File: config.mk
export PLATFORM = ihp-sg13g2
export DESIGN_NAME = alu_cdb_unit
export DESIGN_NICKNAME = d
export VERILOG_FILES = /design/src/rtl/alu_cdb_unit_pkg.sv /design/src/rtl/alu_core.sv /design/src/rtl/alu_cdb_unit.sv
export SDC_FILE = /design/constraint.sdc
export NUM_CORES = 1
export LEC_CHECK = 0
export BUFFER_PORTS_ARGS = -buffer_cell sg13g2_buf_2
export CORE_ASPECT_RATIO = 1.4
export CORE_MARGIN = 17
export CORE_UTILIZATION = 40
export CTS_BUF_LIST = sg13g2_buf_4 sg13g2_buf_8
export CTS_CLUSTER_SIZE = 8
export DETAILED_ROUTE_END_ITERATION = 16
export PLACE_DENSITY_LB_ADDON = 0.08
export SYNTH_ARGS = -nofsm -noshare
export SYNTH_HDL_FRONTEND = slang
export SYNTH_SLANG_ARGS = --single-unit
File: constraint.sdc
create_clock -name clk -period 5.2 [get_ports clk]
set_input_delay 0.26 -clock clk [delete_from_list [all_inputs] [get_ports clk]]
set_output_delay 0.26 -clock clk [all_outputs]
set_load 0.03 [all_outputs]
File: src/rtl/alu_cdb_unit_pkg.sv
// Shared definitions for the ALU execution stage and its CDB result buffer.
// Holds widths, the decoder's internal opcode encoding and the buffered entry type.
// No logic; imported by alu_core and alu_cdb_unit.
package alu_cdb_unit_pkg;

  localparam int XLEN      = 32;
  localparam int ROB_W     = 4;
  localparam int OP_W      = 6;
  localparam int BUF_DEPTH = 2;

  // Tag driven on the CDB when nothing is being broadcast.
  localparam logic [ROB_W-1:0] ROBNOTRENAME = '0;

  // Decoder opcode encoding; code 0 and codes past OP_BGEU are undefined ops.
  typedef enum logic [OP_W-1:0] {
    OP_UNDEF = 6'd0,
    OP_ADD,  OP_SUB,  OP_SLL,  OP_SLT,  OP_SLTU, OP_XOR,  OP_SRL,  OP_SRA,  OP_OR,   OP_AND,
    OP_ADDI, OP_SLLI, OP_SLTI, OP_SLTIU, OP_XORI, OP_SRLI, OP_SRAI, OP_ORI, OP_ANDI,
    OP_LUI,  OP_AUIPC, OP_JAL, OP_JALR,
    OP_BEQ,  OP_BNE,  OP_BLT,  OP_BGE,  OP_BLTU, OP_BGEU
  } alu_op_e;

  typedef struct packed {
    logic [XLEN-1:0]  value;
    logic [ROB_W-1:0] rename;
    logic             jump;
    logic [XLEN-1:0]  target;
  } alu_entry_t;

endpackage

File: src/rtl/alu_core.sv
// Purpose: combinational RV32I integer/branch datapath, op -> {value, jump, target}.
// Latency: zero cycles (pure combinational).
// Backpressure: none; the caller decides when the result is captured.
// Ports: op_i opcode; rs1_i/rs2_i operands; imm_i immediate; pc_i instruction PC;
//        value_o result, jump_o control transfer taken, target_o next PC.
module alu_core
  import alu_cdb_unit_pkg::*;
(
  input  logic [OP_W-1:0] op_i,
  input  logic [XLEN-1:0] rs1_i,
  input  logic [XLEN-1:0] rs2_i,
  input  logic [XLEN-1:0] imm_i,
  input  logic [XLEN-1:0] pc_i,
  output logic [XLEN-1:0] value_o,
  output logic            jump_o,
  output logic [XLEN-1:0] target_o
);

  logic            is_r;
  logic [XLEN-1:0] opb;
  logic [4:0]      shamt;
  logic [XLEN-1:0] pc_plus4;
  logic [XLEN-1:0] pc_plus_imm;
  logic [XLEN-1:0] jalr_sum;
  logic            br_taken;

  // Register-register ops take rs2; everything else takes the immediate.
  always_comb begin
    is_r = 1'b0;
    case (op_i)
      OP_ADD, OP_SUB, OP_SLL, OP_SLT, OP_SLTU,
      OP_XOR, OP_SRL, OP_SRA, OP_OR, OP_AND: is_r = 1'b1;
      default:                               is_r = 1'b0;
    endcase
  end

  assign opb         = is_r ? rs2_i : imm_i;
  assign shamt       = opb[4:0];
  assign pc_plus4    = pc_i + 32'd4;
  assign pc_plus_imm = pc_i + imm_i;
  assign jalr_sum    = rs1_i + imm_i;

  always_comb begin
    br_taken = 1'b0;
    case (op_i)
      OP_BEQ:  br_taken = (rs1_i == rs2_i);
      OP_BNE:  br_taken = (rs1_i != rs2_i);
      OP_BLT:  br_taken = ($signed(rs1_i) <  $signed(rs2_i));
      OP_BGE:  br_taken = ($signed(rs1_i) >= $signed(rs2_i));
      OP_BLTU: br_taken = (rs1_i <  rs2_i);
      OP_BGEU: br_taken = (rs1_i >= rs2_i);
      default: br_taken = 1'b0;
    endcase
  end

  always_comb begin
    value_o  = '0;
    jump_o   = 1'b0;
    target_o = pc_plus4;
    case (op_i)
      OP_ADD,  OP_ADDI:  value_o = rs1_i + opb;
      OP_SUB:            value_o = rs1_i - opb;
      OP_SLL,  OP_SLLI:  value_o = rs1_i << shamt;
      OP_SRL,  OP_SRLI:  value_o = rs1_i >> shamt;
      OP_SRA,  OP_SRAI:  value_o = $signed(rs1_i) >>> shamt;
      OP_SLT,  OP_SLTI:  value_o = {{(XLEN-1){1'b0}}, ($signed(rs1_i) < $signed(opb))};
      OP_SLTU, OP_SLTIU: value_o = {{(XLEN-1){1'b0}}, (rs1_i < opb)};
      OP_XOR,  OP_XORI:  value_o = rs1_i ^ opb;
      OP_OR,   OP_ORI:   value_o = rs1_i | opb;
      OP_AND,  OP_ANDI:  value_o = rs1_i & opb;
      OP_LUI:            value_o = imm_i;
      OP_AUIPC:          value_o = pc_plus_imm;
      OP_JAL: begin
        value_o  = pc_plus4;
        jump_o   = 1'b1;
        target_o = pc_plus_imm;
      end
      OP_JALR: begin
        value_o  = pc_plus4;
        jump_o   = 1'b1;
        target_o = {jalr_sum[XLEN-1:1], 1'b0};
      end
      OP_BEQ, OP_BNE, OP_BLT, OP_BGE, OP_BLTU, OP_BGEU: begin
        jump_o   = br_taken;
        target_o = br_taken ? pc_plus_imm : pc_plus4;
      end
      // Undefined ops still produce a broadcast so the ROB can retire the tag.
      default: ;
    endcase
  end

endmodule

File: src/rtl/alu_cdb_unit.sv
// Purpose: ALU execution stage with a 2-entry result FIFO driving the ALU CDB broadcast.
// Latency: issue captured at edge N is broadcast in cycle N+1 when the buffer has room at its head.
// Backpressure: alu_ready drops when both entries are full; head is held until cdb_grant.
// Ports: clk/rst_n/rdy/clr control; issue_* from the RS; alu_ready to the RS;
//        cdb_grant from the arbiter; alu_broadcast/alu_cbd_value/alu_update_rename/
//        alu_jump/alu_target_pc form the CDB broadcast of the head entry.
module alu_cdb_unit
  import alu_cdb_unit_pkg::*;
(
  input  logic             clk,
  input  logic             rst_n,
  input  logic             rdy,
  input  logic             clr,
  input  logic             issue_valid,
  input  logic [ROB_W-1:0] issue_rd_rename,
  input  logic [XLEN-1:0]  issue_rs1_value,
  input  logic [XLEN-1:0]  issue_rs2_value,
  input  logic [OP_W-1:0]  issue_op,
  input  logic [XLEN-1:0]  issue_imm,
  input  logic [XLEN-1:0]  issue_pc,
  output logic             alu_ready,
  input  logic             cdb_grant,
  output logic             alu_broadcast,
  output logic [XLEN-1:0]  alu_cbd_value,
  output logic [ROB_W-1:0] alu_update_rename,
  output logic             alu_jump,
  output logic [XLEN-1:0]  alu_target_pc
);

  alu_entry_t buf_q [BUF_DEPTH];
  alu_entry_t new_entry;
  alu_entry_t head_entry;
  logic       head_q, head_d;
  logic       tail_q, tail_d;
  logic [1:0] count_q, count_d;
  logic       push, pop;

  alu_core u_core (
    .op_i     (issue_op),
    .rs1_i    (issue_rs1_value),
    .rs2_i    (issue_rs2_value),
    .imm_i    (issue_imm),
    .pc_i     (issue_pc),
    .value_o  (new_entry.value),
    .jump_o   (new_entry.jump),
    .target_o (new_entry.target)
  );
  assign new_entry.rename = issue_rd_rename;

  assign alu_ready     = (count_q != 2'd2);
  assign alu_broadcast = (count_q != 2'd0);

  // rdy gates everything, including the flush; clr beats both push and pop.
  assign push = rdy & ~clr & issue_valid & alu_ready;
  assign pop  = rdy & ~clr & alu_broadcast & cdb_grant;

  always_comb begin
    head_d  = head_q;
    tail_d  = tail_q;
    count_d = count_q;
    if (rdy && clr) begin
      head_d  = 1'b0;
      tail_d  = 1'b0;
      count_d = 2'd0;
    end else begin
      if (push) tail_d = ~tail_q;
      if (pop)  head_d = ~head_q;
      case ({push, pop})
        2'b10:   count_d = count_q + 2'd1;
        2'b01:   count_d = count_q - 2'd1;
        default: count_d = count_q;
      endcase
    end
  end

  always_ff @(posedge clk or negedge rst_n) begin
    if (!rst_n) begin
      head_q  <= 1'b0;
      tail_q  <= 1'b0;
      count_q <= 2'd0;
      for (int i = 0; i < BUF_DEPTH; i++) buf_q[i] <= '0;
    end else begin
      head_q  <= head_d;
      tail_q  <= tail_d;
      count_q <= count_d;
      if (push) buf_q[tail_q] <= new_entry;
    end
  end

  // Outputs are forced to zero while idle so stale entries never reach the CDB.
  assign head_entry        = buf_q[head_q];
  assign alu_cbd_value     = alu_broadcast ? head_entry.value  : '0;
  assign alu_update_rename = alu_broadcast ? head_entry.rename : ROBNOTRENAME;
  assign alu_jump          = alu_broadcast & head_entry.jump;
  assign alu_target_pc     = alu_broadcast ? head_entry.target : '0;

endmodule

File: ihp-sg13g2_excerpts/config.mk
# From ihp-sg13g2/config.mk (excerpt)
# The design's config.mk overrides what is set with ?=.
export DONT_USE_CELLS += \
sg13g2_lgcp_1 \
sg13g2_sighold \
sg13g2_slgcp_1 \
sg13g2_dfrbp_2
export IO_PLACER_V ?= Metal2
export IO_PLACER_H ?= Metal3
export CORE_MARGIN ?= 17.5
export PLACE_DENSITY ?= 0.65
export MIN_ROUTING_LAYER    ?= Metal2
export MAX_ROUTING_LAYER    ?= Metal5
File: ihp-sg13g2_excerpts/tech.lef
# From ihp-sg13g2/lef/sg13g2_tech.lef (excerpt)
LAYER Metal1
  TYPE ROUTING ;
  DIRECTION HORIZONTAL ;
  PITCH 0.42 ;
  WIDTH 0.16 ;
END Metal1
LAYER Metal2
  TYPE ROUTING ;
  DIRECTION VERTICAL ;
  PITCH 0.48 ;
  WIDTH 0.20 ;
END Metal2
LAYER Metal3
  TYPE ROUTING ;
  DIRECTION HORIZONTAL ;
  PITCH 0.42 ;
  WIDTH 0.20 ;
END Metal3
LAYER Metal4
  TYPE ROUTING ;
  DIRECTION VERTICAL ;
  PITCH 0.48 ;
  WIDTH 0.20 ;
END Metal4
LAYER Metal5
  TYPE ROUTING ;
  DIRECTION HORIZONTAL ;
  PITCH 0.42 ;
  WIDTH 0.20 ;
END Metal5
# From ihp-sg13g2/lef/sg13g2_stdcell.lef (excerpt)
SITE CoreSite
  CLASS CORE ;
  SIZE 0.48 BY 3.78 ;
END CoreSite
File: ihp-sg13g2_excerpts/setRC.tcl
# From ihp-sg13g2/setRC.tcl (excerpt)
# kohm/um and pF/um, for estimates until the routed wires are extracted.
set_layer_rc -layer Metal2 -resistance 2.53519E-03 -capacitance 1.69121E-04
set_layer_rc -layer Metal3 -resistance 1.54329E-03 -capacitance 1.82832E-04
set_layer_rc -layer Metal4 -resistance 6.31424E-04 -capacitance 1.66454E-04
set_layer_rc -layer Metal5 -resistance 6.84051E-04 -capacitance 8.57431E-05
set_wire_rc -signal -resistance 2.07259E-03 -capacitance 1.73072E-04
set_wire_rc -clock -resistance 2.48603E-03 -capacitance 1.44812E-04
File: ihp-sg13g2_excerpts/cells.lib
/* Excerpt of the cell library that the flow read, with its values unchanged. Cells: for some kinds
   of gate, the type with the most instances after synthesis of run 1. Some cells of the worst setup
   path after layout of run 1 are included. Delay tables are given for some arcs of that path, cut
   to the rows and columns near its slews and loads. Of an arc's conditions, only those that set its
   delay on the path are kept. Further tables are examples, with their first few index points only.
   Everything else is left out. */
/* ihp-sg13g2/lib/sg13g2_stdcell_typ_1p20V_25C.lib */
library (sg13g2_stdcell_typ_1p20V_25C) {
  delay_model : table_lookup;
  capacitive_load_unit (1,pf);
  leakage_power_unit : "1pW";
  time_unit : "1ns";
  voltage_unit : "1V";
  nom_temperature : 25;
  nom_voltage : 1.2;
  operating_conditions (sg13g2_stdcell_typ_1p20V_25C) {
    process : 1;
    temperature : 25;
    voltage : 1.2;
  }
  power_lut_template (POWER_7x7ds1) {
    variable_1 : input_transition_time;
    variable_2 : total_output_net_capacitance;
  }
  lu_table_template (TIMING_DELAY_7x7ds1) {
    variable_1 : input_net_transition;
    variable_2 : total_output_net_capacitance;
  }
  cell (sg13g2_a21oi_1) {
    area : 9.072;
    cell_leakage_power : 114.477;
    pin (Y) {
      direction : "output";
      function : "!((A1*A2)+B1)";
      internal_power () {
        related_pin : "B1";
        rise_power (POWER_7x7ds1) {
          index_1 ("0.0186, 0.0966");
          index_2 ("0.001, 0.0234");
          values ( \
            "0.00220478, 0.00264468", \
            "0.00214634, 0.00240001" \
          );
        }
      }
    }
    pin (A1) {
      direction : "input";
      capacitance : 0.00301392;
    }
    pin (A2) {
      direction : "input";
      capacitance : 0.00304949;
    }
    pin (B1) {
      direction : "input";
      capacitance : 0.00287829;
    }
  }
  cell (sg13g2_a221oi_1) {
    area : 14.5152;
    pin (Y) {
      direction : "output";
      function : "!((A1*A2)+(B1*B2)+C1)";
      timing () {
        related_pin : "C1";
        timing_sense : negative_unate;
        timing_type : combinational;
        when : "(!A1 * !A2 * B1 * !B2)";
        cell_rise (TIMING_DELAY_7x7ds1) {
          index_1 ("0.0186, 0.0966, 0.174, 0.3294");
          index_2 ("0.001, 0.0234, 0.039");
          values ( \
            "0.0608354, 0.227885, 0.341697", \
            "0.0892334, 0.26018, 0.37449", \
            "0.109292, 0.292247, 0.406441", \
            "0.137198, 0.353747, 0.473468" \
          );
        }
      }
    }
    pin (A1) {
      direction : "input";
      capacitance : 0.00296655;
    }
    pin (A2) {
      direction : "input";
      capacitance : 0.00300247;
    }
    pin (B1) {
      direction : "input";
      capacitance : 0.00292453;
    }
    pin (B2) {
      direction : "input";
      capacitance : 0.00302059;
    }
    pin (C1) {
      direction : "input";
      capacitance : 0.0028559;
    }
  }
  cell (sg13g2_and3_1) {
    area : 12.7008;
    pin (X) {
      direction : "output";
      function : "(A*B*C)";
      timing () {
        related_pin : "B";
        timing_sense : positive_unate;
        timing_type : combinational;
        cell_fall (TIMING_DELAY_7x7ds1) {
          index_1 ("0.174, 0.3294");
          index_2 ("0.001, 0.0234");
          values ( \
            "0.126763, 0.187159", \
            "0.161503, 0.22569" \
          );
        }
      }
    }
    pin (A) {
      direction : "input";
      capacitance : 0.00253572;
    }
    pin (B) {
      direction : "input";
      capacitance : 0.00251441;
    }
    pin (C) {
      direction : "input";
      capacitance : 0.00252248;
    }
  }
  cell (sg13g2_buf_1) {
    area : 7.2576;
    cell_leakage_power : 110.317;
    pin (X) {
      direction : "output";
      function : "A";
    }
    pin (A) {
      direction : "input";
      capacitance : 0.00226339;
    }
  }
  cell (sg13g2_buf_2) {
    area : 9.072;
    pin (X) {
      direction : "output";
      function : "A";
      timing () {
        related_pin : "A";
        timing_sense : positive_unate;
        timing_type : combinational;
        cell_fall (TIMING_DELAY_7x7ds1) {
          index_1 ("0.0186, 0.0966, 0.174");
          index_2 ("0.001, 0.0468");
          values ( \
            "0.0610477, 0.122568", \
            "0.0973287, 0.160149", \
            "0.121182, 0.185907" \
          );
        }
      }
    }
    pin (A) {
      direction : "input";
      capacitance : 0.00261926;
    }
  }
  cell (sg13g2_nand2_1) {
    area : 7.2576;
    cell_leakage_power : 81.2456;
    pin (Y) {
      direction : "output";
      function : "!(A*B)";
    }
    pin (A) {
      direction : "input";
      capacitance : 0.00288593;
    }
    pin (B) {
      direction : "input";
      capacitance : 0.00297812;
    }
  }
  cell (sg13g2_nand4_1) {
    area : 10.8864;
    pin (Y) {
      direction : "output";
      function : "!(A*B*C*D)";
      timing () {
        related_pin : "B";
        timing_sense : negative_unate;
        timing_type : combinational;
        cell_fall (TIMING_DELAY_7x7ds1) {
          index_1 ("0.174, 0.3294");
          index_2 ("0.001, 0.0234");
          values ( \
            "0.115536, 0.311595", \
            "0.142168, 0.366828" \
          );
        }
      }
    }
    pin (A) {
      direction : "input";
      capacitance : 0.00287103;
    }
    pin (B) {
      direction : "input";
      capacitance : 0.00301034;
    }
    pin (C) {
      direction : "input";
      capacitance : 0.00302907;
    }
    pin (D) {
      direction : "input";
      capacitance : 0.00299934;
    }
  }
  cell (sg13g2_nor2_1) {
    area : 7.2576;
    cell_leakage_power : 82.9235;
    pin (Y) {
      direction : "output";
      function : "!(A+B)";
    }
    pin (A) {
      direction : "input";
      capacitance : 0.00304068;
    }
    pin (B) {
      direction : "input";
      capacitance : 0.00291906;
    }
  }
  cell (sg13g2_nor3_1) {
    area : 9.072;
    pin (Y) {
      direction : "output";
      function : "!(A+B+C)";
      timing () {
        related_pin : "B";
        timing_sense : negative_unate;
        timing_type : combinational;
        cell_rise (TIMING_DELAY_7x7ds1) {
          index_1 ("0.0186, 0.0966");
          index_2 ("0.001, 0.0234, 0.039");
          values ( \
            "0.0713288, 0.270165, 0.406929", \
            "0.0964829, 0.298894, 0.436026" \
          );
        }
      }
    }
    pin (A) {
      direction : "input";
      capacitance : 0.00301098;
    }
    pin (B) {
      direction : "input";
      capacitance : 0.00302226;
    }
    pin (C) {
      direction : "input";
      capacitance : 0.00289876;
    }
  }
  cell (sg13g2_o21ai_1) {
    area : 9.072;
    pin (Y) {
      direction : "output";
      function : "!((A1+A2)*B1)";
      timing () {
        related_pin : "A2";
        timing_sense : negative_unate;
        timing_type : combinational;
        cell_fall (TIMING_DELAY_7x7ds1) {
          index_1 ("0.0186, 0.0966");
          index_2 ("0.001, 0.0234, 0.039");
          values ( \
            "0.0393224, 0.133673, 0.19786", \
            "0.0625656, 0.168741, 0.233757" \
          );
        }
      }
    }
    pin (A1) {
      direction : "input";
      capacitance : 0.00337155;
    }
    pin (A2) {
      direction : "input";
      capacitance : 0.0033406;
    }
    pin (B1) {
      direction : "input";
      capacitance : 0.00320963;
    }
  }
  cell (sg13g2_or2_1) {
    area : 9.072;
    pin (X) {
      direction : "output";
      function : "(A+B)";
      timing () {
        related_pin : "A";
        timing_sense : positive_unate;
        timing_type : combinational;
        cell_fall (TIMING_DELAY_7x7ds1) {
          index_1 ("0.0186, 0.0966");
          index_2 ("0.001, 0.0234, 0.039");
          values ( \
            "0.0927283, 0.157376, 0.193404", \
            "0.122088, 0.187558, 0.223618" \
          );
        }
      }
    }
    pin (A) {
      direction : "input";
      capacitance : 0.00246875;
    }
    pin (B) {
      direction : "input";
      capacitance : 0.00229712;
    }
  }
}
# Word-level counts from Yosys, hierarchy flattened
# Memory sizes are Yosys's and may differ from the RTL's.
# Index checks and enable logic that the tools add are counted.
[classes] n_mux=22 n_shift=3 magnitude_cmp=9 n_eq_ne=34 n_reduce_logical=18 n_addsub=7 n_bitwise=14
[ops] operator="$pmux W32 S13" count=1
[ops] operator="$mux W69" count=4
[ops] operator="$bwmux W138" count=1
[ops] operator="$lt A32 B32 Y1" count=4
[ops] operator="$mux W32" count=4
[ops] operator="$add A32 B32 Y32" count=3
[ops] operator="$pmux W32 S3" count=1
[ops] operator="$eq A6 B5 Y1 const B" count=14
[ops] operator="$demux W69 S1" count=1
[ops] operator="$ge A32 B32 Y1" count=2
[ops] operator="$eq A6 B4 Y1 const B" count=8
[ops] operator="$add A32 B3 Y32 const B" count=1
[ops] operator="$and A32 B32 Y32" count=1
[ops] operator="$eq A32 B32 Y1" count=1
[ops] operator="$ne A32 B32 Y1" count=1
[ops] operator="$or A32 B32 Y32" count=1
[ops] operator="$shl A32 B5 Y32" count=1
[ops] operator="$shr A32 B5 Y32" count=1
[ops] operator="$sshr A32 B5 Y32" count=1
[ops] operator="$sub A32 B32 Y32" count=1
[ops] operator="$xor A32 B32 Y32" count=1
[ops] operator="$eq A6 B3 Y1 const B" count=4
[ops] operator="$reduce_or A2 Y1" count=10
[ops] operator="$eq A6 B2 Y1 const B" count=2
[ops] operator="other kinds (22)" count=38
[word_totals] elab_cells=119 inputBits=144 n_memories=1 rom_bits=16 regBits=142 output_inout_bits=71
[memory_table] memory="(name not given)" words=16 word_bits=1 read_ports=1 rd_clocked_by_memory_dff=0 write_ports=0 line_no="alu_core.sv:30" text="case (op_i)"

# Longest topological paths before layout
# Gate-level depths: netlist of run 1.
[depth] depth_word=7 mapped_depth=25 depth_no_buf=16

# Cells and area by module
# From an unflattened synthesis of run 1, not the netlist that was laid out.
[unflattened] cells_unflattened=3291 hier_area_um2=39241.8
[by_module_without_submodules] module="alu_core" instances=1 area_per_inst_um2=26989.2 seq_area_each_um2=0.0 cells_each=2730
[by_module_without_submodules] module="alu_cdb_unit" instances=1 area_per_inst_um2=12252.6 seq_area_each_um2=6956.4 cells_each=561

# Worst setup path after synthesis of run 1
# No wires, ideal clock.
[synth_timing] path_type="in2reg" startpoint="in issue_op[4]" endpoint="reg buf_q[135] (netlist bit)" setup_ns=0.128 stages=23 path_slack_ns=2.207 path_buffers=8 required_ns=5.072 t_arrival_ns=2.865 path_cell_list="buf_8 or2_1 buf_8 a221oi_1 buf_2 buf_16 buf_16 buf_4 mux2_1 buf_2 a22oi_1 nand4_1 a21oi_2 a221oi_1 nor4_2 nand4_1 and4_1 a221oi_1 buf_4 a21oi_2 xor2_1 a221oi_1 a21oi_1"
[synth_between] elab_chain_len=6 word_cells_on_any_way=46 cone_classes="add/sub (2); eq/ne (23); shift (3); mux (4); bitwise (3); reduce/logical (11)"
[synth_rtl] item="start: declaration" line_no="alu_cdb_unit.sv:18" text="input logic [OP_W-1:0] issue_op,"
[synth_rtl] item="$logic_not A2 Y1" line_no="alu_core.sv:30"
[synth_rtl] item="$mux W1" line_no="alu_core.sv:30"
[synth_rtl] item="$mux W32" line_no="alu_core.sv:37" text="assign opb = is_r ? rs2_i : imm_i;"
[synth_rtl] item="$add A32 B32 Y32 (tied with other cells)" line_no="alu_core.sv:61" text="OP_ADD, OP_ADDI: value_o = rs1_i + opb;"
[synth_rtl] item="$pmux W32 S13 *" line_no="alu_core.sv:60" text="case (op_i)"
[synth_rtl] item="$bwmux W138 *" line_no="alu_cdb_unit.sv:86" text="if (push) buf_q[tail_q] <= new_entry;"
[synth_rtl] item="end signal: indexed assignment" line_no="alu_cdb_unit.sv:86"
[synth_rtl] item="end: declaration" line_no="alu_cdb_unit.sv:30" text="alu_entry_t buf_q [BUF_DEPTH];"
# Mark *: on every way between the ends. The rest lies on a longest branch, timed or not.
# A chain may end at the register's enable or synchronous reset.

# Final worst setup path of run 1
[layout_timing] startpoint="in issue_op[4]" endpoint="reg buf_q[106] (netlist bit)"
[layout_between] elab_chain_len=6 word_cells_on_any_way=48 cone_classes="add/sub (2); order compare (2); eq/ne (23); shift (3); mux (4); bitwise (3); reduce/logical (11)"
[layout_rtl] item="$logic_not A2 Y1" line_no="alu_core.sv:30"
[layout_rtl] item="$mux W1" line_no="alu_core.sv:30"
[layout_rtl] item="$mux W32" line_no="alu_core.sv:37"
[layout_rtl] item="$add A32 B32 Y32 (tied with other cells)" line_no="alu_core.sv:61"
[layout_rtl] item="$pmux W32 S13 *" line_no="alu_core.sv:60"
[layout_rtl] item="$bwmux W138 *" line_no="alu_cdb_unit.sv:86"
# Marks and branches as above.

# Cells and area after synthesis of run 1, for the excerpt's cell types
[synth_cell_usage] cell="nor2_1" count=442 total_area_um2=3207.9
[synth_cell_usage] cell="a21oi_1" count=434 total_area_um2=3937.2
[synth_cell_usage] cell="buf_1" count=350 total_area_um2=2540.2
[synth_cell_usage] cell="nand2_1" count=340 total_area_um2=2467.6
[synth_cell_usage] cell="o21ai_1" count=284 total_area_um2=2576.4
[synth_cell_usage] cell="a221oi_1" count=122 total_area_um2=1770.9
[synth_cell_usage] cell="nor3_1" count=93 total_area_um2=843.7
[synth_cell_usage] cell="buf_2" count=53 total_area_um2=480.8
[synth_cell_usage] cell="nand4_1" count=37 total_area_um2=402.8
[synth_cell_usage] cell="or2_1" count=35 total_area_um2=317.5
[synth_cell_usage] cell="and3_1" count=12 total_area_um2=152.4
[synth_cell_usage] cell="other types (25)" count=1203 total_area_um2=20002.1
[synth_cell_usage] cell="total" count=3405 total_area_um2=38699.5

# Worst setup path after layout of run 1, arc by arc
# With extracted wires. A load is pins plus wire; the timer also models wire resistance, so a delay can differ from the table's value at that load.
[layout_path_start] path_type="in2reg" input_arrival_ns=0.2600
[layout_arcs] cell="buf_2" pins="A->X" edges="fall->fall" input_wire_delay_ns=0.0023 input_slew_ns=0.0045 load_cap_pF=0.0269 cell_delay_ns=0.0888 out_arrival_ns=0.3510
[layout_arcs] cell="or2_1" pins="A->X" edges="fall->fall" input_wire_delay_ns=0.0006 input_slew_ns=0.0526 load_cap_pF=0.0288 cell_delay_ns=0.1829 out_arrival_ns=0.5345
[layout_arcs] cell="a221oi_1" pins="C1->Y" edges="fall->rise" input_wire_delay_ns=0.0004 input_slew_ns=0.1008 load_cap_pF=0.0198 cell_delay_ns=0.2339 out_arrival_ns=0.7687
[layout_arcs] cell="buf_1" pins="A->X" edges="rise->rise" input_wire_delay_ns=0.0005 input_slew_ns=0.3022 load_cap_pF=0.0547 cell_delay_ns=0.2832 out_arrival_ns=1.0525
[layout_arcs] cell="buf_1" pins="A->X" edges="rise->rise" input_wire_delay_ns=0.0015 input_slew_ns=0.2277 load_cap_pF=0.0388 cell_delay_ns=0.2246 out_arrival_ns=1.2785
[layout_arcs] cell="buf_1" pins="A->X" edges="rise->rise" input_wire_delay_ns=0.0002 input_slew_ns=0.1640 load_cap_pF=0.0434 cell_delay_ns=0.2234 out_arrival_ns=1.5021
[layout_arcs] cell="mux2_1" pins="S->X" edges="rise->rise" input_wire_delay_ns=0.0005 input_slew_ns=0.1820 load_cap_pF=0.0093 cell_delay_ns=0.1648 out_arrival_ns=1.6674
[layout_arcs] cell="buf_1" pins="A->X" edges="rise->rise" input_wire_delay_ns=0.0001 input_slew_ns=0.0564 load_cap_pF=0.0380 cell_delay_ns=0.1722 out_arrival_ns=1.8396
[layout_arcs] cell="nor4_1" pins="B->Y" edges="rise->fall" input_wire_delay_ns=0.0006 input_slew_ns=0.1600 load_cap_pF=0.0050 cell_delay_ns=0.0937 out_arrival_ns=1.9339
[layout_arcs] cell="nor3_1" pins="B->Y" edges="fall->rise" input_wire_delay_ns=0.0000 input_slew_ns=0.0789 load_cap_pF=0.0051 cell_delay_ns=0.1275 out_arrival_ns=2.0614
[layout_arcs] cell="nand4_1" pins="D->Y" edges="rise->fall" input_wire_delay_ns=0.0000 input_slew_ns=0.1064 load_cap_pF=0.0348 cell_delay_ns=0.3824 out_arrival_ns=2.4439
[layout_arcs] cell="nand3_1" pins="B->Y" edges="fall->rise" input_wire_delay_ns=0.0009 input_slew_ns=0.3993 load_cap_pF=0.0058 cell_delay_ns=0.1286 out_arrival_ns=2.5734
[layout_arcs] cell="a221oi_1" pins="C1->Y" edges="rise->fall" input_wire_delay_ns=0.0001 input_slew_ns=0.1033 load_cap_pF=0.0076 cell_delay_ns=0.0736 out_arrival_ns=2.6471
[layout_arcs] cell="nor4_2" pins="A->Y" edges="fall->rise" input_wire_delay_ns=0.0001 input_slew_ns=0.1065 load_cap_pF=0.0292 cell_delay_ns=0.3081 out_arrival_ns=2.9553
[layout_arcs] cell="nand4_1" pins="B->Y" edges="rise->fall" input_wire_delay_ns=0.0012 input_slew_ns=0.2955 load_cap_pF=0.0109 cell_delay_ns=0.2325 out_arrival_ns=3.1889
[layout_arcs] cell="and3_1" pins="B->X" edges="fall->fall" input_wire_delay_ns=0.0000 input_slew_ns=0.1835 load_cap_pF=0.0095 cell_delay_ns=0.1518 out_arrival_ns=3.3408
[layout_arcs] cell="a221oi_1" pins="B2->Y" edges="fall->rise" input_wire_delay_ns=0.0001 input_slew_ns=0.0433 load_cap_pF=0.0339 cell_delay_ns=0.4090 out_arrival_ns=3.7499
[layout_arcs] cell="and4_1" pins="B->X" edges="rise->rise" input_wire_delay_ns=0.0004 input_slew_ns=0.4723 load_cap_pF=0.0064 cell_delay_ns=0.2634 out_arrival_ns=4.0136
[layout_arcs] cell="o21ai_1" pins="A2->Y" edges="rise->fall" input_wire_delay_ns=0.0001 input_slew_ns=0.0594 load_cap_pF=0.0049 cell_delay_ns=0.0688 out_arrival_ns=4.0825
[layout_arcs] cell="a221oi_1" pins="C1->Y" edges="fall->rise" input_wire_delay_ns=0.0000 input_slew_ns=0.0903 load_cap_pF=0.0236 cell_delay_ns=0.2586 out_arrival_ns=4.3412
[layout_arcs] cell="a21oi_1" pins="A2->Y" edges="rise->fall" input_wire_delay_ns=0.0008 input_slew_ns=0.3477 load_cap_pF=0.0024 cell_delay_ns=0.1291 out_arrival_ns=4.4711
[layout_path_end] t_arrival_ns=4.4711 required_ns=5.3735 path_slack_ns=0.9023

==> flow_summary_export.csv, run 1 <==
group,metric,value,unit
critical_path,arrival,4470,ps
sta,tightest_slew,1170,ps
route,wl_metal4,11600,um
placement,portBuffers,214,
outcome,status,"finished with violations",
sta,fin_setup_tns,0,ps
cts,htree_levels,5,
floorplanning,core_area,95300,um^2
yosys,ys_types,36,
yosys,synth_area_leaders,"dfrbpq_1, a21oi_1, nor2_1, mux2_1, o21ai_1",
route,wire_per_inst,36.6,um
sta,slew_headroom,0.533,
cts,cts_buffer_depth,3,
route,vias_per_cell,7.22,
critical_path,max_stage_delay,410,ps
critical_path,timing.rr.start,"count_q[0]",
cts,clkSinkCount,142,
cts,clk_pin_slew,30,ps
critical_path,critPathLaunchType,"input pin",
critical_path,crit_buf_inv,5,
critical_path,crit_path_end_kind,"flip-flop",
sta,fin_crit_sh,0.826,
finish,antenna_cells,0,
sta,period_needed,4300,ps
critical_path,crit_start,"issue_op[4]",
worst_hold_path,hold_end,"buf_q[35]",
yosys,yosysTopAreaCell,"dfrbpq_1",
critical_path,critPathKind,"input pin to flip-flop",
worst_hold_path,hp-class,"input pin to flip-flop",
sta,fmax,0.233,GHz
cts,cts_buffers,49,
sta,setup_viol,0,
placement,gp_congestion,0.628,
yosys,seq_area_frac_synth,0.180,
route,dr.pass1.iters,7,
power_and_ir_drop,ir_worst_vdd,3320,uV
global_routing,overflow,0,
sta,rsz0062_at_grt,"false",
yosys,syn_area,38700,um^2
floorplanning,taps,0,
floorplanning,fp.dieH,402,um
sta,drv_fanout,1,
critical_path,r2r_end,"buf_q[77]",
global_routing,grt_pass1_wl,191000,um
sta,hold_violations,0,
cts,post_cts_resized,0,
global_routing,track_usage,0.141,
route,vias,25900,
finish,drive_above_1_share,0.0784,
yosys,ys_ff_latch,142,
global_routing,antenna_found_initial,2,
placement,placed_cells,3532,
run,drv_cap,0,
route,ant_nets,0,
route,drc,0,
finish,instances_no_fill,3595,
floorplanning,die_width,297,um
cts,root_buffer,"buf_8",
finish,synthToLayoutAreaGrowth,5.56,%
cts,cts_tree,"done",
power_and_ir_drop,p_leak,3510,nW
critical_path,crit_required,5370,ps
critical_path,path_delay_family,"simple AND/OR/NAND/NOR gates",
route,route.metal3.wl,57300,um
finish,layout_commonest_cell,"nor2_1",
floorplanning,io_pins,215,
yosys,ys.flop_type,"dfrbpq_1",
yosys,synth_fp_nets,3549,
floorplanning,rows,96,
critical_path,cp_max_fo,8,
route,wl_metal2,62200,um
finish,layout_common_cells,"nor2_1, a21oi_1, nand2_1, buf_1, o21ai_1",
critical_path,path_cells,"buf_2 -> or2_1 -> a221oi_1 -> buf_1 -> buf_1 -> buf_1 -> mux2_1 -> buf_1 -> nor4_1 -> nor3_1 -> nand4_1 -> nand3_1 -> a221oi_1 -> nor4_2 -> nand4_1 -> and3_1 -> a221oi_1 -> and4_1 -> o21ai_1 -> a221oi_1 -> a21oi_1",
floorplanning,dieArea,119000,um^2
critical_path,rrSetupSlack,3140,ps
worst_hold_path,hold_depth,2,
worst_hold_path,min_from,"issue_rd_rename[2]",
sta,slew_viol_final,0,
finish,fin_util,0.429,
sta,clock_skew,8.91,ps
cts,hold_buffers,0,
yosys,avgSynthCellArea,11.4,um^2
placement,hpwl,112000,um
critical_path,slowest_stage,"a221oi_1",
route,drtIter0Drc,2321,
cts,postCtsSetupBuffers,0,
finish,final_nets,3727,
critical_path,crit_cells,21,
floorplanning,start_util,0.406,
yosys,yosysWarnings,1,
cts,clk_latency,310,ps
route,wl,132000,um
yosys,synthCells,3405,
power_and_ir_drop,finalPower,5.28,mW
power_and_ir_drop,power_density,129,nW/um^2
outcome,violations,"max-fanout violations",
yosys,synth_top_area_frac,0.180,
global_routing,grt_pass1_vias,24500,
critical_path,reg2reg_depth,10,
global_routing,grt_max_degree,17,
[worst register-to-register path: stages, from the launching register on]
cell and delay (ps):
dfrbpq_1 200, inv_1 60, nand2_1 90, nand3_1 170, nor3_1 390, buf_1 280, buf_1 200, buf_1 200
buf_1 210, nor2_1 70, a21oi_1 70
[routing by layer]
layer   vias to the layer above  share of wire  GRT usage
Metal2                    12300           0.47      0.354
Metal1                    12200              -          -
Metal4                       45          0.088    0.00879
Metal3                     1393           0.44      0.214
Metal5                        -         0.0042   0.000942
[sequential cells by signal, indices dropped and copies added (netlist names)]
signal and count:
buf_q 138, count_q 2, head_q 1, tail_q 1
[report_power, final]
part	total, mW	switching, mW	internal, mW
Clock	1.06	0.360	0.697
Combinational	2.03	1.26	0.770
Sequential	2.20	0.145	2.05
[synthesized netlist by cell type (55+ instances only)]
master and instances:
nand2b_1 126, a22oi_1 92, nand3_1 85, xnor2_1 173
inv_1 112, a221oi_1 122, xor2_1 57, and2_1 55
o21ai_1 284, nor3_1 93, a21oi_1 434, a21o_1 73
nor2_1 442, mux2_1 157, buf_1 350, dfrbpq_1 142
nand2_1 340
[how the worst max path moves through the flow]
stage / end
6_report: buf_q[106]
5_1_grt: buf_q[66]
4_1_cts: buf_q[37]
3_5_place_dp: buf_q[37]
3_3_place_gp: buf_q[106]
2_1_floorplan: buf_q[135]
[per-stage QoR]
step | hold slack [ps] | instance area [um^2] | setup WS [ps]
after floorplan | 263 | 38700 | 2210
after global placement | 276 | 39600 | 851
after detailed placement | 283 | 39600 | 701
after CTS | 120 | 40900 | 1030
after global routing | 116 | 40900 | 638
final | 155 | 40900 | 902
[logic make-up (layout without fill, tap and decap cells)]
kind of cell,count (synthesis),after routing,share of synthesized area
simple gates,1321,1321,0.283
compound gates,1010,1010,0.266
buf+inv,539,729,0.106
xor+xnor,230,230,0.0863
mux,163,163,0.0790
flops,142,142,0.180
[area by class of cell]
| type | count | area [um^2] |
|---|---|---|
| flip-flops and latches | 142 | 6960 |
| repair buffers | 554 | 4430 |
| inverters | 112 | 610 |
| clock inverters | 14 | 76.2 |
| multi-input cells | 2724 | 27600 |
| clock buffers | 49 | 1160 |
| fillers | 6411 | 54400 |
Power figures use the tool's default switching activity.
==> run 2: changes to the inputs <==
==> constraint.sdc (replaced) <==
create_clock -name clk -period 3.8 [get_ports clk]
set_input_delay 0.19 -clock clk [delete_from_list [all_inputs] [get_ports clk]]
set_output_delay 0.19 -clock clk [all_outputs]
set_load 0.03 [all_outputs]
==> run 2 against run 1 <==
The flow still finishes with violations (max-fanout violations). Setup slack got worse by 640 ps. Sequential power rose by 37%. Hold slack got worse by 70 ps. Die area did not move. Critical path depth rose by 2. Cell area rose by 7.7%. First-iteration DRC count fell by 0.82%. Non-clock buffer count rose by 366. Wire length rose by 2.4%. Clock skew rose by 1.8 ps. Final cell count rose by 10%. Count of clock-buffer cells in the layout did not move. Critical endpoint is now buf_q[135]. Largest power group unchanged.
==> flow_summary_export.csv, run 2 (synthesized netlist as in run 1, its figures left out) <==
group,metric,value,unit
sta,tightest_slew,858,ps
critical_path,crit_path_end_kind,"flip-flop",
critical_path,critPathMostFrequentCell,"a221oi_1",
finish,instances_no_fill,3961,
power_and_ir_drop,seqPwrFrac,0.404,
run,drv_cap,0,
route,wl,135000,um
cts,post_cts_resized,0,
critical_path,path_cells,"buf_2 -> or2_1 -> a221oi_1 -> buf_8 -> buf_2 -> buf_1 -> buf_1 -> nand2b_1 -> a221oi_1 -> o21ai_1 -> nand4_1 -> nand3_1 -> a221oi_1 -> nor4_2 -> nand4_1 -> and3_1 -> a221oi_1 -> buf_1 -> a21oi_2 -> xor2_1 -> a221oi_1 -> buf_2 -> a21oi_1",
worst_hold_path,hp-class,"input pin to flip-flop",
sta,fin_setup_tns,0,ps
route,dr.pass1.iters,6,
floorplanning,start_util,0.406,
global_routing,grt_pass1_vias,25700,
sta,slew_headroom,0.658,
global_routing,grt_max_degree,17,
critical_path,path_delay_family,"simple AND/OR/NAND/NOR gates",
power_and_ir_drop,ir_worst_vdd,4470,uV
floorplanning,taps,0,
sta,period_needed,3540,ps
finish,synthToLayoutAreaGrowth,13.7,%
route,drtIter0Drc,2302,
finish,fin_area,44000,um^2
power_and_ir_drop,p_int,4.97,mW
cts,clk_pin_slew,30,ps
placement,post_dp_cell_area,42800,um^2
route,wire_per_inst,34.1,um
cts,root_buffer,"buf_8",
finish,drive_above_1_share,0.0982,
finish,regMostFlops,"buf_q",
critical_path,critPathLaunchType,"input pin",
finish,layout_commonest_cell,"buf_1",
critical_path,crit_required,3960,ps
global_routing,grt_pass1_wl,195000,um
global_routing,antenna_found_initial,1,
route,vias_per_cell,6.85,
critical_path,cp_max_fo,8,
cts,clkSinkCount,142,
power_and_ir_drop,p_leak,3360,nW
sta,fmax,0.283,GHz
critical_path,slowest_stage,"nand4_1",
floorplanning,dieArea,119000,um^2
placement,dp_slack,37.2,ps
placement,placed_cells,3898,
cts,htree_levels,5,
sta,hold_violations,0,
floorplanning,io_pins,215,
power_and_ir_drop,combPwrFrac,0.400,
cts,hold_buffers,0,
sta,slew_viol_final,0,
critical_path,critPathKind,"input pin to flip-flop",
critical_path,crit_buf_inv,7,
sta,rsz0062_at_grt,"false",
floorplanning,die_width,297,um
power_and_ir_drop,power_density,169,nW/um^2
finish,antenna_cells,0,
cts,cts_buffer_depth,3,
route,drc,0,
sta,setup_viol,0,
floorplanning,rows,96,
critical_path,arrival,3690,ps
sta,drv_fanout,1,
sta,setup_ws,265,ps
placement,hpwl,115000,um
placement,gp_congestion,0.581,
finish,largest_reg_flops,138,
route,ant_nets,0,
floorplanning,core_area,95300,um^2
global_routing,overflow,0,
cts,clk_latency,310,ps
cts,cts_tree,"done",
global_routing,track_usage,0.144,
floorplanning,fp.dieH,402,um
power_and_ir_drop,clkPwrFrac,0.196,
sta,fin_crit_sh,0.930,
placement,portBuffers,214,
sta,hold_slack,84.9,ps
sta,clock_skew,10.7,ps
outcome,status,"finished with violations",
critical_path,max_stage_delay,310,ps
finish,layout_common_cells,"buf_1, nor2_1, a21oi_1, nand2_1, buf_2",
route,vias,27100,
power_and_ir_drop,swShare,0.333,
outcome,violations,"max-fanout violations",
power_and_ir_drop,p_sw,2.48,mW
finish,final_nets,4093,
finish,reg_top3,"buf_q x138, count_q x2",
cts,postCtsSetupBuffers,0,
cts,cts_buffers,49,
==> run 2: cell types whose count changed in the layout (fill, tap and decap cells not counted) <==
cell / before / now
buf_4: 1 / 26
buf_8: 49 / 59
buf_2: 219 / 291
buf_1: 334 / 593
==> run 2: path summary, 6_finish.rpt <==
path | slack, ps | from | endpoint | cells after the start
max | 260 | issue_op[5] | buf_q[135] | 23
max reg2reg | 1630 | count_q[0] | buf_q[70] | 10
min reg2reg | 290 | buf_q[29] | buf_q[29] | 2
min in group asynchronous | 130 | rst_n | buf_q[10] | 1
min | 80 | issue_rd_rename[1] | buf_q[103] | 2
max in group asynchronous | 2510 | rst_n | buf_q[30] | 6
==> run 2: cell type report <==
cell class              count  area (um^2)
repair buffers            920         7560
inverters                 112          610
clock inverters            14         76.2
flip-flops and latches    142         6960
multi-input cells        2724        27600
clock buffers              49         1160
fillers                  6234        51300
==> run 2: stage by stage <==
stage	power, mW	util
floorplan	4.92	-
global placement	5.91	0.449
detailed placement	5.95	0.449
CTS	7.43	0.462
global route	7.86	0.462
finish	7.45	0.462
==> run 2: routing by layer <==
layer	GRT usage	vias to the layer above	part of all wire	wire (um)
Metal5	0.000685	-	0.0034	454
Metal4	0.0157	33	0.096	13000
Metal3	0.219	1466	0.43	58000
Metal2	0.355	12700	0.47	63400
Metal1	-	12900	-	-
==> run 2: worst reg2reg max path, stage delays in order, from the launching register on <==
cell	delay [ps]
dfrbpq_1	210
inv_1	70
nand2_1	90
nand3_1	170
nor3_1	540
buf_1	260
buf_1	220
buf_1	190
buf_1	150
nor2_1	60
a21oi_1	70
==> run 2: power by group through the flow <==
stage               combinational, mW  clock, mW  sequential (mW)
floorplan                        1.97          0             2.96
global placement                 2.90          0             3.01
detailed placement               2.93          0             3.02
CTS                              2.95       1.47             3.01
global route                     3.26       1.55             3.05
finish                           2.98       1.46             3.01
==> run 3: changes to the inputs <==
--- a/config.mk
+++ b/config.mk
@@ -9,7 +9,7 @@
 export CORE_ASPECT_RATIO = 1.4
 export CORE_MARGIN = 17
 export CORE_UTILIZATION = 40
-export CTS_BUF_LIST = sg13g2_buf_4 sg13g2_buf_8
+export CTS_BUF_LIST = sg13g2_buf_16
 export CTS_CLUSTER_SIZE = 8
 export DETAILED_ROUTE_END_ITERATION = 16
 export PLACE_DENSITY_LB_ADDON = 0.08
==> run 3 against run 2 <==
The flow still finishes with violations (max-fanout violations). Fmax barely moved. Critical path depth unchanged. Combinational power about the same. Register-to-register slack about the same. Non-clock buffer count stayed put. Core utilization grew 1.1 points. Sequential power about the same. Clock skew increased by 6.8 ps. Largest cell class unchanged.
==> flow_summary_export.csv, run 3 (synthesized netlist as in run 1, its figures left out) <==
group,metric,value,unit
sta,fin_setup_tns,0,ps
global_routing,grt_pass1_vias,25700,
critical_path,path_cells,"buf_2 -> or2_1 -> a221oi_1 -> buf_8 -> buf_2 -> buf_1 -> buf_1 -> nand2b_1 -> a221oi_1 -> o21ai_1 -> nand4_1 -> nand3_1 -> a221oi_1 -> nor4_2 -> nand4_1 -> and3_1 -> a221oi_1 -> buf_1 -> a21oi_2 -> xor2_1 -> a221oi_1 -> buf_2 -> a21oi_1",
worst_hold_path,hold_depth,2,
finish,final_nets,4093,
critical_path,max_stage_delay,310,ps
finish,layout_commonest_cell,"buf_1",
route,wl,135000,um
floorplanning,rows,96,
sta,clock_skew,17.6,ps
sta,hold_slack,90.7,ps
sta,rsz0062_at_grt,"false",
critical_path,reg2reg_depth,10,
route,dr.pass1.iters,5,
finish,layout_common_cells,"buf_1, nor2_1, a21oi_1, nand2_1, buf_2",
sta,hold_violations,0,
sta,fin_crit_sh,0.931,
cts,root_buffer,"buf_16",
placement,placed_cells,3898,
route,wire_per_inst,34.2,um
route,route.metal3.wl,58200,um
global_routing,grt_max_degree,17,
finish,antenna_cells,0,
route,vias_per_cell,6.86,
sta,drv_fanout,1,
critical_path,r2r_end,"buf_q[70]",
critical_path,rrSetupSlack,1630,ps
route,vias,27200,
cts,cts_buffers,49,
finish,synthToLayoutAreaGrowth,16.4,%
power_and_ir_drop,ir_worst_vdd,4770,uV
placement,gp_congestion,0.581,
run,drv_cap,0,
sta,fmax,0.283,GHz
critical_path,slowest_stage,"nand4_1",
global_routing,grt_pass1_wl,195000,um
critical_path,critPathKind,"input pin to flip-flop",
route,drc,0,
critical_path,cp_max_fo,8,
placement,hpwl,115000,um
critical_path,crit_path_end_kind,"flip-flop",
worst_hold_path,hp-class,"input pin to flip-flop",
floorplanning,taps,0,
sta,period_needed,3540,ps
floorplanning,dieArea,119000,um^2
global_routing,antenna_found_initial,1,
route,drtIter0Drc,2351,
cts,cts_tree,"done",
critical_path,critPathLaunchType,"input pin",
finish,reg_top3,"buf_q x138, count_q x2",
outcome,violations,"max-fanout violations",
power_and_ir_drop,finalPower,8.54,mW
critical_path,timing.rr.start,"count_q[0]",
finish,instances_no_fill,3961,
finish,drive_above_1_share,0.0982,
global_routing,overflow,0,
sta,setup_viol,0,
critical_path,path_delay_family,"simple AND/OR/NAND/NOR gates",
floorplanning,start_util,0.406,
power_and_ir_drop,power_density,190,nW/um^2
cts,clk_latency,300,ps
critical_path,arrival,3690,ps
route,wl_metal2,64000,um
power_and_ir_drop,p_leak,3330,nW
route,ant_nets,0,
finish,fin_util,0.473,
placement,portBuffers,214,
cts,clk_pin_slew,20,ps
critical_path,crit_required,3950,ps
global_routing,track_usage,0.144,
cts,hold_buffers,0,
floorplanning,fp.dieH,402,um
finish,regMostFlops,"buf_q",
cts,postCtsSetupBuffers,0,
sta,tightest_slew,901,ps
floorplanning,io_pins,215,
sta,slew_viol_final,0,
cts,htree_levels,5,
floorplanning,core_area,95300,um^2
cts,cts_buffer_depth,3,
sta,slew_headroom,0.640,
worst_hold_path,hold_end,"buf_q[103]",
floorplanning,die_width,297,um
route,wl_metal4,12800,um
cts,clkSinkCount,142,
finish,largest_reg_flops,138,
worst_hold_path,min_from,"issue_rd_rename[1]",
critical_path,critPathMostFrequentCell,"a221oi_1",
critical_path,crit_buf_inv,7,
outcome,status,"finished with violations",
cts,post_cts_resized,0,
run 3: cell types whose count changed in the layout (fill, tap and decap cells not counted):
cell / before / now
buf_16: 0 / 49
buf_8: 59 / 10
run 3: metrics by stage:
step	cell area (um^2)	setup slack, ps
after global placement	42800	92.7
after CTS	45100	361
final	45100	262
after detailed placement	42800	37.2
after global routing	45100	80.8
after floorplan	38700	877
run 3: layout make-up:
type                            count  area, um^2
Sequential cell                   142        6960
Clock inverter                     14        76.2
Timing Repair Buffer              920        7560
Inverter                          112         610
Multi-Input combinational cell   2724       27600
Clock buffer                       49        2220
Fill cell                        6116       50200
run 3: worst register-to-register path, stage by stage, from the launching register on:
cell	delay, ps
dfrbpq_1	200
inv_1	80
nand2_1	100
nand3_1	170
nor3_1	530
buf_1	260
buf_1	220
buf_1	190
buf_1	150
nor2_1	60
a21oi_1	70
run 3: per-layer routing:
| metal | GRT usage | part of all wire |
|---|---|---|
| Metal4 | 0.0157 | 0.095 |
| Metal3 | 0.219 | 0.43 |
| Metal2 | 0.358 | 0.47 |
| Metal5 | 0.000685 | 0.0025 |
run 3: where the power goes:
| part | internal [mW] | switching [mW] |
|---|---|---|
| sequential | 2.81 | 0.202 |
| clock | 1.88 | 0.662 |
| combinational | 1.20 | 1.78 |
| total | 5.89 | 2.65 |
run 3: how the worst max path moves through the flow:
| stage | startpoint | endpoint | slack (ps) | cells after the start |
|---|---|---|---|---|
| 6_report | issue_op[4] | buf_q[135] | 260 | 23 |
| 5_1_grt | issue_op[4] | buf_q[135] | 80 | 23 |
| 4_1_cts | issue_op[4] | buf_q[135] | 360 | 23 |
| 3_5_place_dp | issue_op[4] | buf_q[135] | 40 | 23 |
| 3_3_place_gp | issue_op[4] | buf_q[135] | 90 | 23 |
| 2_1_floorplan | issue_op[4] | buf_q[135] | 880 | 23 |
